### src/rtl/id_ex_operand_stage.sv
// ID/EX pipeline register with registered ALU-opcode decode, EX/MEM and MEM/WB
// operand forwarding, and a combinational load-use hazard flag for decode.
module id_ex_operand_stage #(
    parameter int XLEN = 64,
    parameter int RAW  = 5
) (
    input  logic            clk,
    input  logic            reset,
    input  logic            stall,
    input  logic            flush,
    input  logic            id_valid,
    input  logic [RAW-1:0]  id_rs1,
    input  logic [RAW-1:0]  id_rs2,
    input  logic [RAW-1:0]  id_rd,
    input  logic [XLEN-1:0] id_rs1_data,
    input  logic [XLEN-1:0] id_rs2_data,
    input  logic [XLEN-1:0] id_imm,
    input  logic [2:0]      id_funct3,
    input  logic            id_funct7b5,
    input  logic [1:0]      id_aluop,
    input  logic            id_alusrc,
    input  logic            id_regwrite,
    input  logic            id_memread,
    input  logic            id_memwrite,
    input  logic            id_memtoreg,
    input  logic            id_branch,
    input  logic            exmem_regwrite,
    input  logic [RAW-1:0]  exmem_rd,
    input  logic [XLEN-1:0] exmem_result,
    input  logic            memwb_regwrite,
    input  logic [RAW-1:0]  memwb_rd,
    input  logic [XLEN-1:0] memwb_result,
    output logic [XLEN-1:0] alu_a,
    output logic [XLEN-1:0] alu_b,
    output logic [3:0]      alu_op,
    output logic [XLEN-1:0] ex_store_data,
    output logic            ex_valid,
    output logic [RAW-1:0]  ex_rd,
    output logic            ex_regwrite,
    output logic            ex_memread,
    output logic            ex_memwrite,
    output logic            ex_memtoreg,
    output logic            ex_branch,
    output logic            load_use_hazard
);
    localparam logic [3:0] OP_AND = 4'b0000;
    localparam logic [3:0] OP_OR  = 4'b0001;
    localparam logic [3:0] OP_ADD = 4'b0010;
    localparam logic [3:0] OP_SUB = 4'b0110;

    logic            r_valid;
    logic [RAW-1:0]  r_rs1, r_rs2, r_rd;
    logic [XLEN-1:0] r_rs1_data, r_rs2_data, r_imm;
    logic            r_alusrc, r_regwrite, r_memread, r_memwrite, r_memtoreg, r_branch;
    logic [3:0]      r_alu_op;
    logic [3:0]      w_alu_op;
    logic [XLEN-1:0] w_fwd_rs1, w_fwd_rs2;

    always_comb begin
        w_alu_op = OP_ADD;
        case (id_aluop)
            2'b01: w_alu_op = OP_SUB;
            2'b10: begin
                case (id_funct3)
                    3'b000:  w_alu_op = id_funct7b5 ? OP_SUB : OP_ADD;
                    3'b111:  w_alu_op = OP_AND;
                    3'b110:  w_alu_op = OP_OR;
                    default: w_alu_op = OP_ADD;
                endcase
            end
            default: w_alu_op = OP_ADD;
        endcase
    end

    always_ff @(posedge clk) begin
        if (reset || flush) begin
            r_valid    <= 1'b0;
            r_rs1      <= '0;
            r_rs2      <= '0;
            r_rd       <= '0;
            r_rs1_data <= '0;
            r_rs2_data <= '0;
            r_imm      <= '0;
            r_alusrc   <= 1'b0;
            r_regwrite <= 1'b0;
            r_memread  <= 1'b0;
            r_memwrite <= 1'b0;
            r_memtoreg <= 1'b0;
            r_branch   <= 1'b0;
            r_alu_op   <= OP_ADD;
        end else if (!stall) begin
            r_valid    <= id_valid;
            r_rs1      <= id_rs1;
            r_rs2      <= id_rs2;
            r_rd       <= id_rd;
            r_rs1_data <= id_rs1_data;
            r_rs2_data <= id_rs2_data;
            r_imm      <= id_imm;
            r_alusrc   <= id_alusrc;
            r_regwrite <= id_regwrite;
            r_memread  <= id_memread;
            r_memwrite <= id_memwrite;
            r_memtoreg <= id_memtoreg;
            r_branch   <= id_branch;
            r_alu_op   <= w_alu_op;
        end
    end

    // EX/MEM is the younger result, so it wins over MEM/WB; x0 is hardwired zero.
    function automatic logic [XLEN-1:0] fwd(input logic [RAW-1:0] rs, input logic [XLEN-1:0] rdata,
                                            input logic ex_we, input logic [RAW-1:0] ex_rd_n,
                                            input logic [XLEN-1:0] ex_res, input logic wb_we,
                                            input logic [RAW-1:0] wb_rd_n, input logic [XLEN-1:0] wb_res);
        if (ex_we && ex_rd_n != '0 && ex_rd_n == rs)
            return ex_res;
        else if (wb_we && wb_rd_n != '0 && wb_rd_n == rs)
            return wb_res;
        else
            return rdata;
    endfunction

    assign w_fwd_rs1 = fwd(r_rs1, r_rs1_data, exmem_regwrite, exmem_rd, exmem_result,
                           memwb_regwrite, memwb_rd, memwb_result);
    assign w_fwd_rs2 = fwd(r_rs2, r_rs2_data, exmem_regwrite, exmem_rd, exmem_result,
                           memwb_regwrite, memwb_rd, memwb_result);

    assign alu_a         = w_fwd_rs1;
    assign alu_b         = r_alusrc ? r_imm : w_fwd_rs2;
    assign ex_store_data = w_fwd_rs2;
    assign alu_op        = r_alu_op;
    assign ex_valid      = r_valid;
    assign ex_rd         = r_rd;
    assign ex_regwrite   = r_regwrite;
    assign ex_memread    = r_memread;
    assign ex_memwrite   = r_memwrite;
    assign ex_memtoreg   = r_memtoreg;
    assign ex_branch     = r_branch;

    assign load_use_hazard = r_valid && r_memread && (r_rd != '0) && id_valid &&
                             ((r_rd == id_rs1) || (r_rd == id_rs2));
endmodule
### config.mk
export PLATFORM = ihp-sg13g2
export DESIGN_NAME = id_ex_operand_stage
export DESIGN_NICKNAME = d
export VERILOG_FILES = /design/src/rtl/id_ex_operand_stage.sv
export SDC_FILE = /design/constraint.sdc
export NUM_CORES = 1
export LEC_CHECK = 0
export ABC_AREA = 1
export BUFFER_PORTS_ARGS = -buffer_cell sg13g2_buf_2
export CAP_MARGIN = 20
export CORE_MARGIN = 24
export CORE_UTILIZATION = 45
export DETAILED_ROUTE_END_ITERATION = 12
export HOLD_SLACK_MARGIN = 0.02
export PLACE_DENSITY = 0.84
export SYNTH_ARGS = -nofsm -noshare
export SYNTH_HDL_FRONTEND = slang
export SYNTH_SLANG_ARGS = --single-unit
### constraint.sdc
create_clock -name clk -period 1.3 [get_ports clk]
set_input_delay 0.26 -clock clk [delete_from_list [all_inputs] [get_ports clk]]
set_output_delay 0.26 -clock clk [all_outputs]
set_load 0.005 [all_outputs]
==> flow_metrics.tcl, run 1 <==
set metrics [dict create \
    power_density_nw_per_um2 452 \
    cp_max_fo 8 \
    die_height_um 285 \
    grt_pass1_vias 16900 \
    worstPathCellList "xnor2_1 > nand3_1 > nor2b_2 > nand2_2 > buf_2 > buf_8 > buf_16 > nand2_2 > nand3_1 > buf_1 > and2_1 > buf_2" \
    overflow 0 \
    numCtsBuffers 33 \
    crit_start "r_rs2[3]" \
    cts_tree "built" \
    cpMaxStageDelayCell "dfrbpq_2" \
    setup_viol 193 \
    startpoint_type "flop" \
    yosysUniqueCellTypes 30 \
    tightest_slew_ns 0.295 \
    dieArea_um2 81200 \
    ys_top_cells_by_area "dfrbpq_1 42%, a21oi_1 7.9%, o21ai_1 7.8%" \
    setup_slack_ns -0.619 \
    nets 3336 \
    crit_family "simple AND/OR/NAND/NOR gates" \
    timing.fmax_mhz 521 \
    critPathKind "flop to primary output" \
    synth-seq-cells 217 \
    dpl.cell_count 2898 \
    drt-vias-per-instance 5.93 \
    violations "negative setup slack" \
    drv_fanout 0 \
    area_growth_pct 52.1 \
    cts.htree.levels 2 \
    drtIter0Drc 1595 \
    finalCritPeriodShare_pct 148 \
    drive_gt1_share_pct 33.8 \
    grt_pass1_wl_um 127000 \
    power_leakage_nw 1450 \
    fin_worst_skew_ns 0 \
    core-area_um2 55500 \
    synth_cells 1925 \
    ioPinCount 572 \
    seq_area_frac_synth_pct 42.1 \
    ir_drop_mv 10.8 \
    slew_violations 0 \
    fillers 2481 \
    stdcell_count 2972 \
    slew_headroom_pct 88.2 \
    rsz0062_at_grt "true" \
    timing.rr.start "r_alusrc" \
    synth_area_per_cell_um2 13.1 \
    synth.top_cells.by_count "285 x inv_1, 267 x nand2_1, 219 x a21oi_1" \
    antenna_left 0 \
    critPathArrivalTime_ns 1.66 \
    drc 0 \
    hold_start "id_imm[6]" \
    vias 17600 \
    num_rows 62 \
    worst-path-buf-inv 5 \
    initial_core_util_pct 45.6 \
    gp_congestion 0.643 \
    first_pass_iters 5 \
    yosysMostFrequentCell "inv_1" \
    cpPeakStageDelay_ns 0.21 \
    worstSetupEndpointType "primary output" \
    cap_violations 0 \
    outcome "finished, violations left" \
    clock-sinks 217 \
    num_antenna_cells 0 \
    port_buffers 570 \
    critPathRequiredTime_ns 1.04 \
    grt_max_degree 9 \
    hold_class "primary input to flop" \
    clk_pin_slew_ns 0.03 \
    tapCellCount 0 \
    drt-total-wl_um 91100 \
    clockRootBuffer "buf_8" \
    hpwl_um 72000 \
    antenna_found_initial 0 \
    synth_area_um2 25300 \
    chipWidth_um 285 \
    synth_ff_type "dfrbpq_1" \
    grt_usage_pct 13.7 \
    clock_latency_ns 0.30 \
    whs_ns 0.122 \
    fin_crit_ns 1.92 \
    post_drt_wl_per_cell_um 30.7 \
    ys_warn_count 1 \
    synth_top_area_share_pct 42.1 \
    synth_top_area_cell "dfrbpq_1" \
    clockBufferDepth 3 \
    hold_viol_final 0 \
]
layout by cell type, fill, tap and decap left out, types with 2 or more instances in the layout:
master      n
nand2_2   119
nor3_2      4
buf_2     612
nor2_1     18
o21ai_1   218
nand2_1   211
a22oi_1    66
buf_1     190
xor2_1     11
buf_8      78
nor3_1      2
tiehi     217
and2_1     62
buf_16     83
nor2b_1    48
nor2_2     53
inv_1     284
buf_4      17
nor2b_2    18
xnor2_1    15
dfrbpq_2   12
dfrbpq_1  205
a21oi_1   218
and2_2      2
a21oi_2     2
nand4_1     2
nand3_1   195
metrics by stage:
step	area [µm²]	power, mW	setup slack (ns)	TNS, ns	util, %
6_report	38400	17.4	-0.619	-101.20	69.3
4_1_cts	37500	17.2	-0.613	-104.44	67.6
2_1_floorplan	26800	10.5	0.0340	0	-
5_1_grt	38400	17.8	-0.742	-126.31	69.3
3_5_place_dp	34000	11.6	-0.522	-75.53	61.2
3_3_place_gp	33900	11.6	-0.474	-68.39	61.1
cell families after synthesis:
family,Yosys count,synth area share (%)
XOR/XNOR,26,1.49
flip-flops,217,42.1
AO/OA/AOI/OAI,505,18.6
AND/OR/NAND/NOR,739,24.6
other,2,0.0574
buffers and inverters,436,13.1
final timing paths:
kind | slack, ns | end | cells after the start
worst max-delay path | -0.62 | ex_store_data[54] | 12
worst min-delay path | 0.12 | r_imm[6] | 3
worst max register to register | 0.61 | r_alusrc | 3
worst min register to register | 0.31 | alu_op[0] | 2
worst reg2reg max path: stages (launching register included):
cell and delay [ns]:
dfrbpq_1 0.21, inv_1 0.11, buf_4 0.17, a21oi_1 0.07
timing repair:
item                                    4_1_cts  5_1_grt
endpoints found under the setup margin      193      193
hold buffers                                  0        0
setup buffers                                27       23
gates resized for setup                     229      121
pin swaps                                    75       82
cell type report:
| class | count | area (µm²) | area share (%) |
|---|---|---|---|
| clock inverters | 1 | 5.44 | 0.0142 |
| multi-input cells | 1270 | 11800 | 30.7 |
| clock buffers | 34 | 1430 | 3.73 |
| repair buffers | 946 | 11300 | 29.5 |
| inverters | 286 | 1590 | 4.15 |
| flip-flops and latches | 217 | 10700 | 27.7 |
| tie cells | 218 | 1580 | 4.12 |
registers in the layout, indices dropped and copies added (netlist names):
signal / cells
ex_rd: 5
r_imm: 64
ex_branch: 1
r_rs2_data: 64
r_rs1: 5
ex_memread: 1
r_rs2: 5
ex_regwrite: 1
ex_valid: 1
alu_op: 3
r_alusrc: 1
ex_memtoreg: 1
r_rs1_data: 64
ex_memwrite: 1
layer usage:
layer   part of all wire (%)  wire length, µm  global-route usage, %  vias to the layer above
Metal2                    48            43600                   33.4                     8103
Metal5                  0.18              165                      0                        -
Metal3                    43            39300                   21.6                     1197
Metal1                     -                -                      -                     8289
Metal4                   8.8             8030                   1.02                       27
report_power, final:
part / total [mW] / switching (mW) / internal [mW]
clock network: 5.52 / 2.02 / 3.51
logic: 2.36 / 1.22 / 1.13
registers: 9.49 / 0.123 / 9.36
Note: power is estimated with default switching activity, not from simulation.
==> run 2: changes to the inputs <==
BUFFER_PORTS_ARGS = unset   (was -buffer_cell sg13g2_buf_2)
CTS_CLUSTER_SIZE = 6   (was unset)
DONT_BUFFER_PORTS = 1   (was unset)
PLACE_DENSITY = 0.72   (was 0.84)
==> run 2 against run 1 <==
Net effect:
- the flow still finishes with violations (negative setup slack)
- via count shrank 17%
- sequential power hardly changed
- combinational power shrank 29%
- clock power grew 31%
- sequential share of layout area grew 4.0 points
- global-route usage fell by 1.3 points
- critical endpoint is now alu_b[1]
==> flow_metrics.tcl, run 2 (synthesis gave the netlist of run 1 again) <==
set metrics [dict create \
    fin_worst_skew_ns 0 \
    overflow 0 \
    final_common_cell "inv_1" \
    critPathRequiredTime_ns 1.04 \
    power_density_nw_per_um2 549 \
    worstSetupEndpointType "primary output" \
    metal4_usage_pct 0.459 \
    vias 14600 \
    numCtsBuffers 46 \
    drv_fanout 0 \
    outcome "finished, violations left" \
    port_buffers 0 \
    top_regs "r_imm x64, r_rs1_data x64, r_rs2_data x64" \
    cap_violations 0 \
    dpl.cell_count 2324 \
    use_metal2_pct 29.1 \
    chipWidth_um 285 \
    cpMostUsedCell "nand3_1" \
    fin_crit_ns 1.87 \
    metal3_length_um 37200 \
    wl_metal2_um 38500 \
    grt_pass1_vias 14300 \
    whs_ns 0.0437 \
    dieArea_um2 81200 \
    clockRootBuffer "buf_8" \
    nets 2770 \
    drtIter0Drc 1100 \
    grt_usage_pct 12.3 \
    drt-vias-per-instance 6.08 \
    grtUsagemetal3_pct 20.6 \
    rsz0062_at_grt "true" \
    hold_class "primary input to flop" \
    num_antenna_cells 0 \
    setup_slack_ns -0.572 \
    num_rows 62 \
    critPathKind "flop to primary output" \
    post-place-ws_ns -0.513 \
    stdcell_count 2409 \
    clock-sinks 217 \
    setup_tns_ns -96.15 \
    drc 0 \
    antenna_found_initial 0 \
    setup_viol 193 \
    clock_latency_ns 0.30 \
    area_growth_pct 32.6 \
    initial_core_util_pct 45.6 \
    grt_pass1_wl_um 113000 \
    dpl_cell_area_um2 29000 \
    violations "negative setup slack" \
    crit_family "simple AND/OR/NAND/NOR gates" \
    die_height_um 285 \
    slew_violations 0 \
    cpMaxStageDelayCell "dfrbpq_2" \
    cpPeakStageDelay_ns 0.18 \
    wl_metal4_um 4310 \
    slew_headroom_pct 88.9 \
    p_total_mw 18.4 \
    final_cell_mix "284 x inv_1, 219 x a21oi_1, 218 x o21ai_1" \
    final_core_util_pct 60.4 \
    clk_pin_slew_ns 0.02 \
    gp_congestion 0.661 \
    hold_viol_final 0 \
    startpoint_type "flop" \
    ioPinCount 572 \
    antenna_left 0 \
    ir_drop_mv 13.2 \
    clockBufferDepth 3 \
    timing.fmax_mhz 534 \
    cp_max_fo 7 \
    busiest_layer "Metal2" \
    finalCritPeriodShare_pct 144 \
    post_drt_wl_per_cell_um 33.2 \
    worstPathCellList "buf_2 > xor2_1 > nor2_1 > nor2b_2 > buf_2 > buf_16 > buf_1 > buf_8 > nand3_1 > nand3_1 > nand3_1 > nand2_2" \
    power_leakage_nw 1640 \
    fin_area_um2 33500 \
    tapCellCount 0 \
    first_pass_iters 5 \
    worst-path-buf-inv 5 \
    drive_gt1_share_pct 18.8 \
    core-area_um2 55500 \
    grt_max_degree 10 \
    cts_tree "built" \
    fillers 2899 \
    critPathArrivalTime_ns 1.61 \
    cts.htree.levels 3 \
    hpwl_um 66600 \
    tightest_slew_ns 0.278 \
    drt-total-wl_um 80100 \
]
==> run 2: cell types whose count changed in the layout (fill, tap and decap cells not counted), moves of 18 or more <==
cell     change
nand2_2     +26
nand2_1     -26
buf_2      -565
buf_8       -18
==> run 2: layout make-up <==
class,instances,area [µm²],share of cell area [%]
Sequential cell,217,10600,31.8
Clock buffer,49,2030,6.05
Inverter,286,1570,4.69
Multi-Input combinational cell,1270,11900,35.4
Clock inverter,2,16.3,0.0487
Timing Repair Buffer,367,5800,17.3
Tie cell,218,1580,4.72
==> run 2: power breakdown <==
group	switching, mW	internal, mW
Clock	2.29	4.96
Sequential	0.122	9.37
Combinational	0.986	0.682
==> run 2: path summary, 6_finish.rpt <==
kind              from        end  slack [ns]  depth (start not counted)
min reg2reg  r_imm[10]  r_imm[10]        0.33                          2
max           r_rs2[2]   alu_b[1]       -0.57                         12
min              stall   r_alusrc        0.04                          1
max reg2reg   ex_rd[3]   ex_rd[3]        0.53                          3
==> run 2: timing repair <==
item	CTS	global route
setup buffers	23	13
hold buffers	0	2
hold endpoints to repair	0	2
setup endpoints to repair	193	193
pin swaps	46	98
gates resized for setup	158	130
==> run 2: layer usage <==
layer	vias to the layer above	share of wire, %
Metal5	-	0.029
Metal4	7	5.4
Metal3	661	47
Metal2	6821	48
Metal1	7155	-
==> run 3: changes to the inputs <==
RECOVER_POWER = 25   (was unset)
clock period = 1.98 ns   (was 1.3 ns; I/O delays follow)
==> run 3 against run 2 <==
Net effect:
- critical path depth is 2 lower
- cell count down 3.1%
- wire length is 2.4% lower
- highest routed layer unchanged
- total power shrank 35%
- sequential share of layout area increased by 2.5 points
- the flow now finishes without violations
- sequential cell count unchanged
- critical endpoint is now alu_b[51]
==> flow_metrics.tcl, run 3 (synthesis gave the netlist of run 1 again) <==
set metrics [dict create \
    outcome "completed" \
    combinationalPowerShare_pct 8.0 \
    nets 2695 \
    top_regs "r_imm x64, r_rs1_data x64, r_rs2_data x64" \
    grt_max_degree 10 \
    cts.htree.levels 3 \
    die_height_um 285 \
    slew_violations 0 \
    worstSetupEndpointType "primary output" \
    initial_core_util_pct 45.6 \
    tightest_slew_ns 0.274 \
    power_density_nw_per_um2 386 \
    power_leakage_nw 1720 \
    whs_path_depth 1 \
    drtIter0Drc 1081 \
    grt_usage_pct 11.9 \
    p_total_mw 12.0 \
    p_sw_mw 2.21 \
    ioPinCount 572 \
    vias 14300 \
    whs_ns 0.174 \
    area_growth_pct 22.8 \
    grt_pass1_wl_um 109000 \
    dieArea_um2 81200 \
    slew_headroom_pct 89.1 \
    dpl_cell_area_um2 27500 \
    fin_crit_ns 1.93 \
    first_pass_iters 5 \
    clock_latency_ns 0.30 \
    p_seq_share_pct 52.1 \
    clk_pin_slew_ns 0.02 \
    grt_pass1_vias 13900 \
    multi_input_comb_area_um2 11600 \
    startpoint_type "flop" \
    setup_viol 0 \
    worstRegToRegCells 4 \
    port_buffers 0 \
    r2r_setup_slack_ns 0.97 \
    hold_start "stall" \
    tapCellCount 0 \
    cts_tree "built" \
    drc 0 \
    drive_gt1_share_pct 12.9 \
    critPathRequiredTime_ns 1.58 \
    worstPathCellList "xnor2_1 > nand3_1 > nor2b_2 > buf_2 > buf_16 > buf_1 > nand3_1 > nand3_1 > nand3_1 > nand2_2" \
    fillers 3159 \
    post_drt_wl_per_cell_um 33.5 \
    numCtsBuffers 46 \
    clockRootBuffer "buf_8" \
    drt-total-wl_um 78100 \
    final_common_cell "inv_1" \
    r2r_end "r_alusrc" \
    cpMostUsedCell "nand3_1" \
    finalCritPeriodShare_pct 97.4 \
    hold_viol_final 0 \
    hpwl_um 65200 \
    gp_congestion 0.653 \
    clock-sinks 217 \
    critPathArrivalTime_ns 1.53 \
    num_antenna_cells 0 \
    core-area_um2 55500 \
    stdcell_count 2334 \
    chipWidth_um 285 \
    hold_class "primary input to flop" \
    timing.fmax_mhz 518 \
    p_sw_share_pct 18.5 \
    num_rows 62 \
    cpMaxStageDelayCell "dfrbpq_2" \
    drt-vias-per-instance 6.11 \
    fin_area_um2 31000 \
    dpl.cell_count 2256 \
    critPathKind "flop to primary output" \
    timing.rr.start "r_alusrc" \
    cap_violations 0 \
    p_int_mw 9.76 \
    antenna_found_initial 0 \
    ir_drop_mv 10.2 \
    antenna_left 0 \
    worstHoldEndpoint "r_alusrc" \
    overflow 0 \
    fin_worst_skew_ns 0 \
    final_cell_mix "285 x inv_1, 219 x a21oi_1, 218 x o21ai_1" \
    clockBufferDepth 3 \
    final_core_util_pct 56.0 \
    rsz0062_at_grt "true" \
    drv_fanout 0 \
    clock_power_share_pct 39.9 \
    cp_max_fo 7 \
    seq_area_um2 10600 \
    cpPeakStageDelay_ns 0.20 \
]
[run 3: how the worst max path moves through the flow]
stage | start | endpoint | slack (ns) | cells past startpoint
2_1_floorplan | memwb_rd[0] | alu_b[10] | 0.44 | 10
3_3_place_gp | memwb_rd[0] | alu_b[26] | 0.07 | 10
3_5_place_dp | exmem_rd[3] | alu_a[33] | -0.004 | 10
4_1_cts | r_rs1[3] | alu_a[33] | 0.00008 | 10
5_1_grt | r_rs2[2] | alu_b[49] | -0.12 | 10
6_report | r_rs2[1] | alu_b[51] | 0.05 | 10
[run 3: power groups by stage]
| stage | clock network (mW) | logic [mW] | registers [mW] |
|---|---|---|---|
| floorplan | 0 | 0.619 | 6.24 |
| global placement | 0 | 0.844 | 6.27 |
| detailed placement | 0 | 0.866 | 6.28 |
| CTS | 4.80 | 0.883 | 6.24 |
| global route | 4.97 | 1.06 | 6.25 |
| finish | 4.77 | 0.958 | 6.24 |
[run 3: stage by stage]
stage | setup TNS, ns | setup WS (ns)
after floorplan | 0 | 0.442
after global placement | 0 | 0.0707
after detailed placement | -0.00429 | -0.00429
after CTS | 0 | 0.0000758
after global routing | -5.90 | -0.122
final | 0 | 0.0506
[run 3: timing repair]
action                                  4_1_cts  5_1_grt
endpoints found under the setup margin      175      178
pin swaps                                     9       68
setup buffers                                11       19
resized for setup                            46      157
hold buffers                                  0        0
[run 3: per-layer routing]
metal | routed length, µm | GRT usage, % | part of all wire, %
Metal5 | 23 | 0 | 0.029
Metal4 | 3210 | 0.269 | 4.1
Metal3 | 36800 | 20.2 | 47
Metal2 | 38100 | 28.0 | 49
[run 3: cell type report]
cell class	count	share of cell area (%)
multi-input combinational	1270	37.3
sequential	217	34.3
timing repair buffer	292	11.7
clock buffer	49	6.53
tie	218	5.10
inverter	286	5.04
clock inverter	2	0.0526
[run 3: critical path: cells and delay by family (launching register included)]
kind / cells / cell delay (ns)
flip-flops: 1 / 0.20
buffers and inverters: 3 / 0.30
AND/OR/NAND/NOR: 6 / 0.62
XOR/XNOR: 1 / 0.11
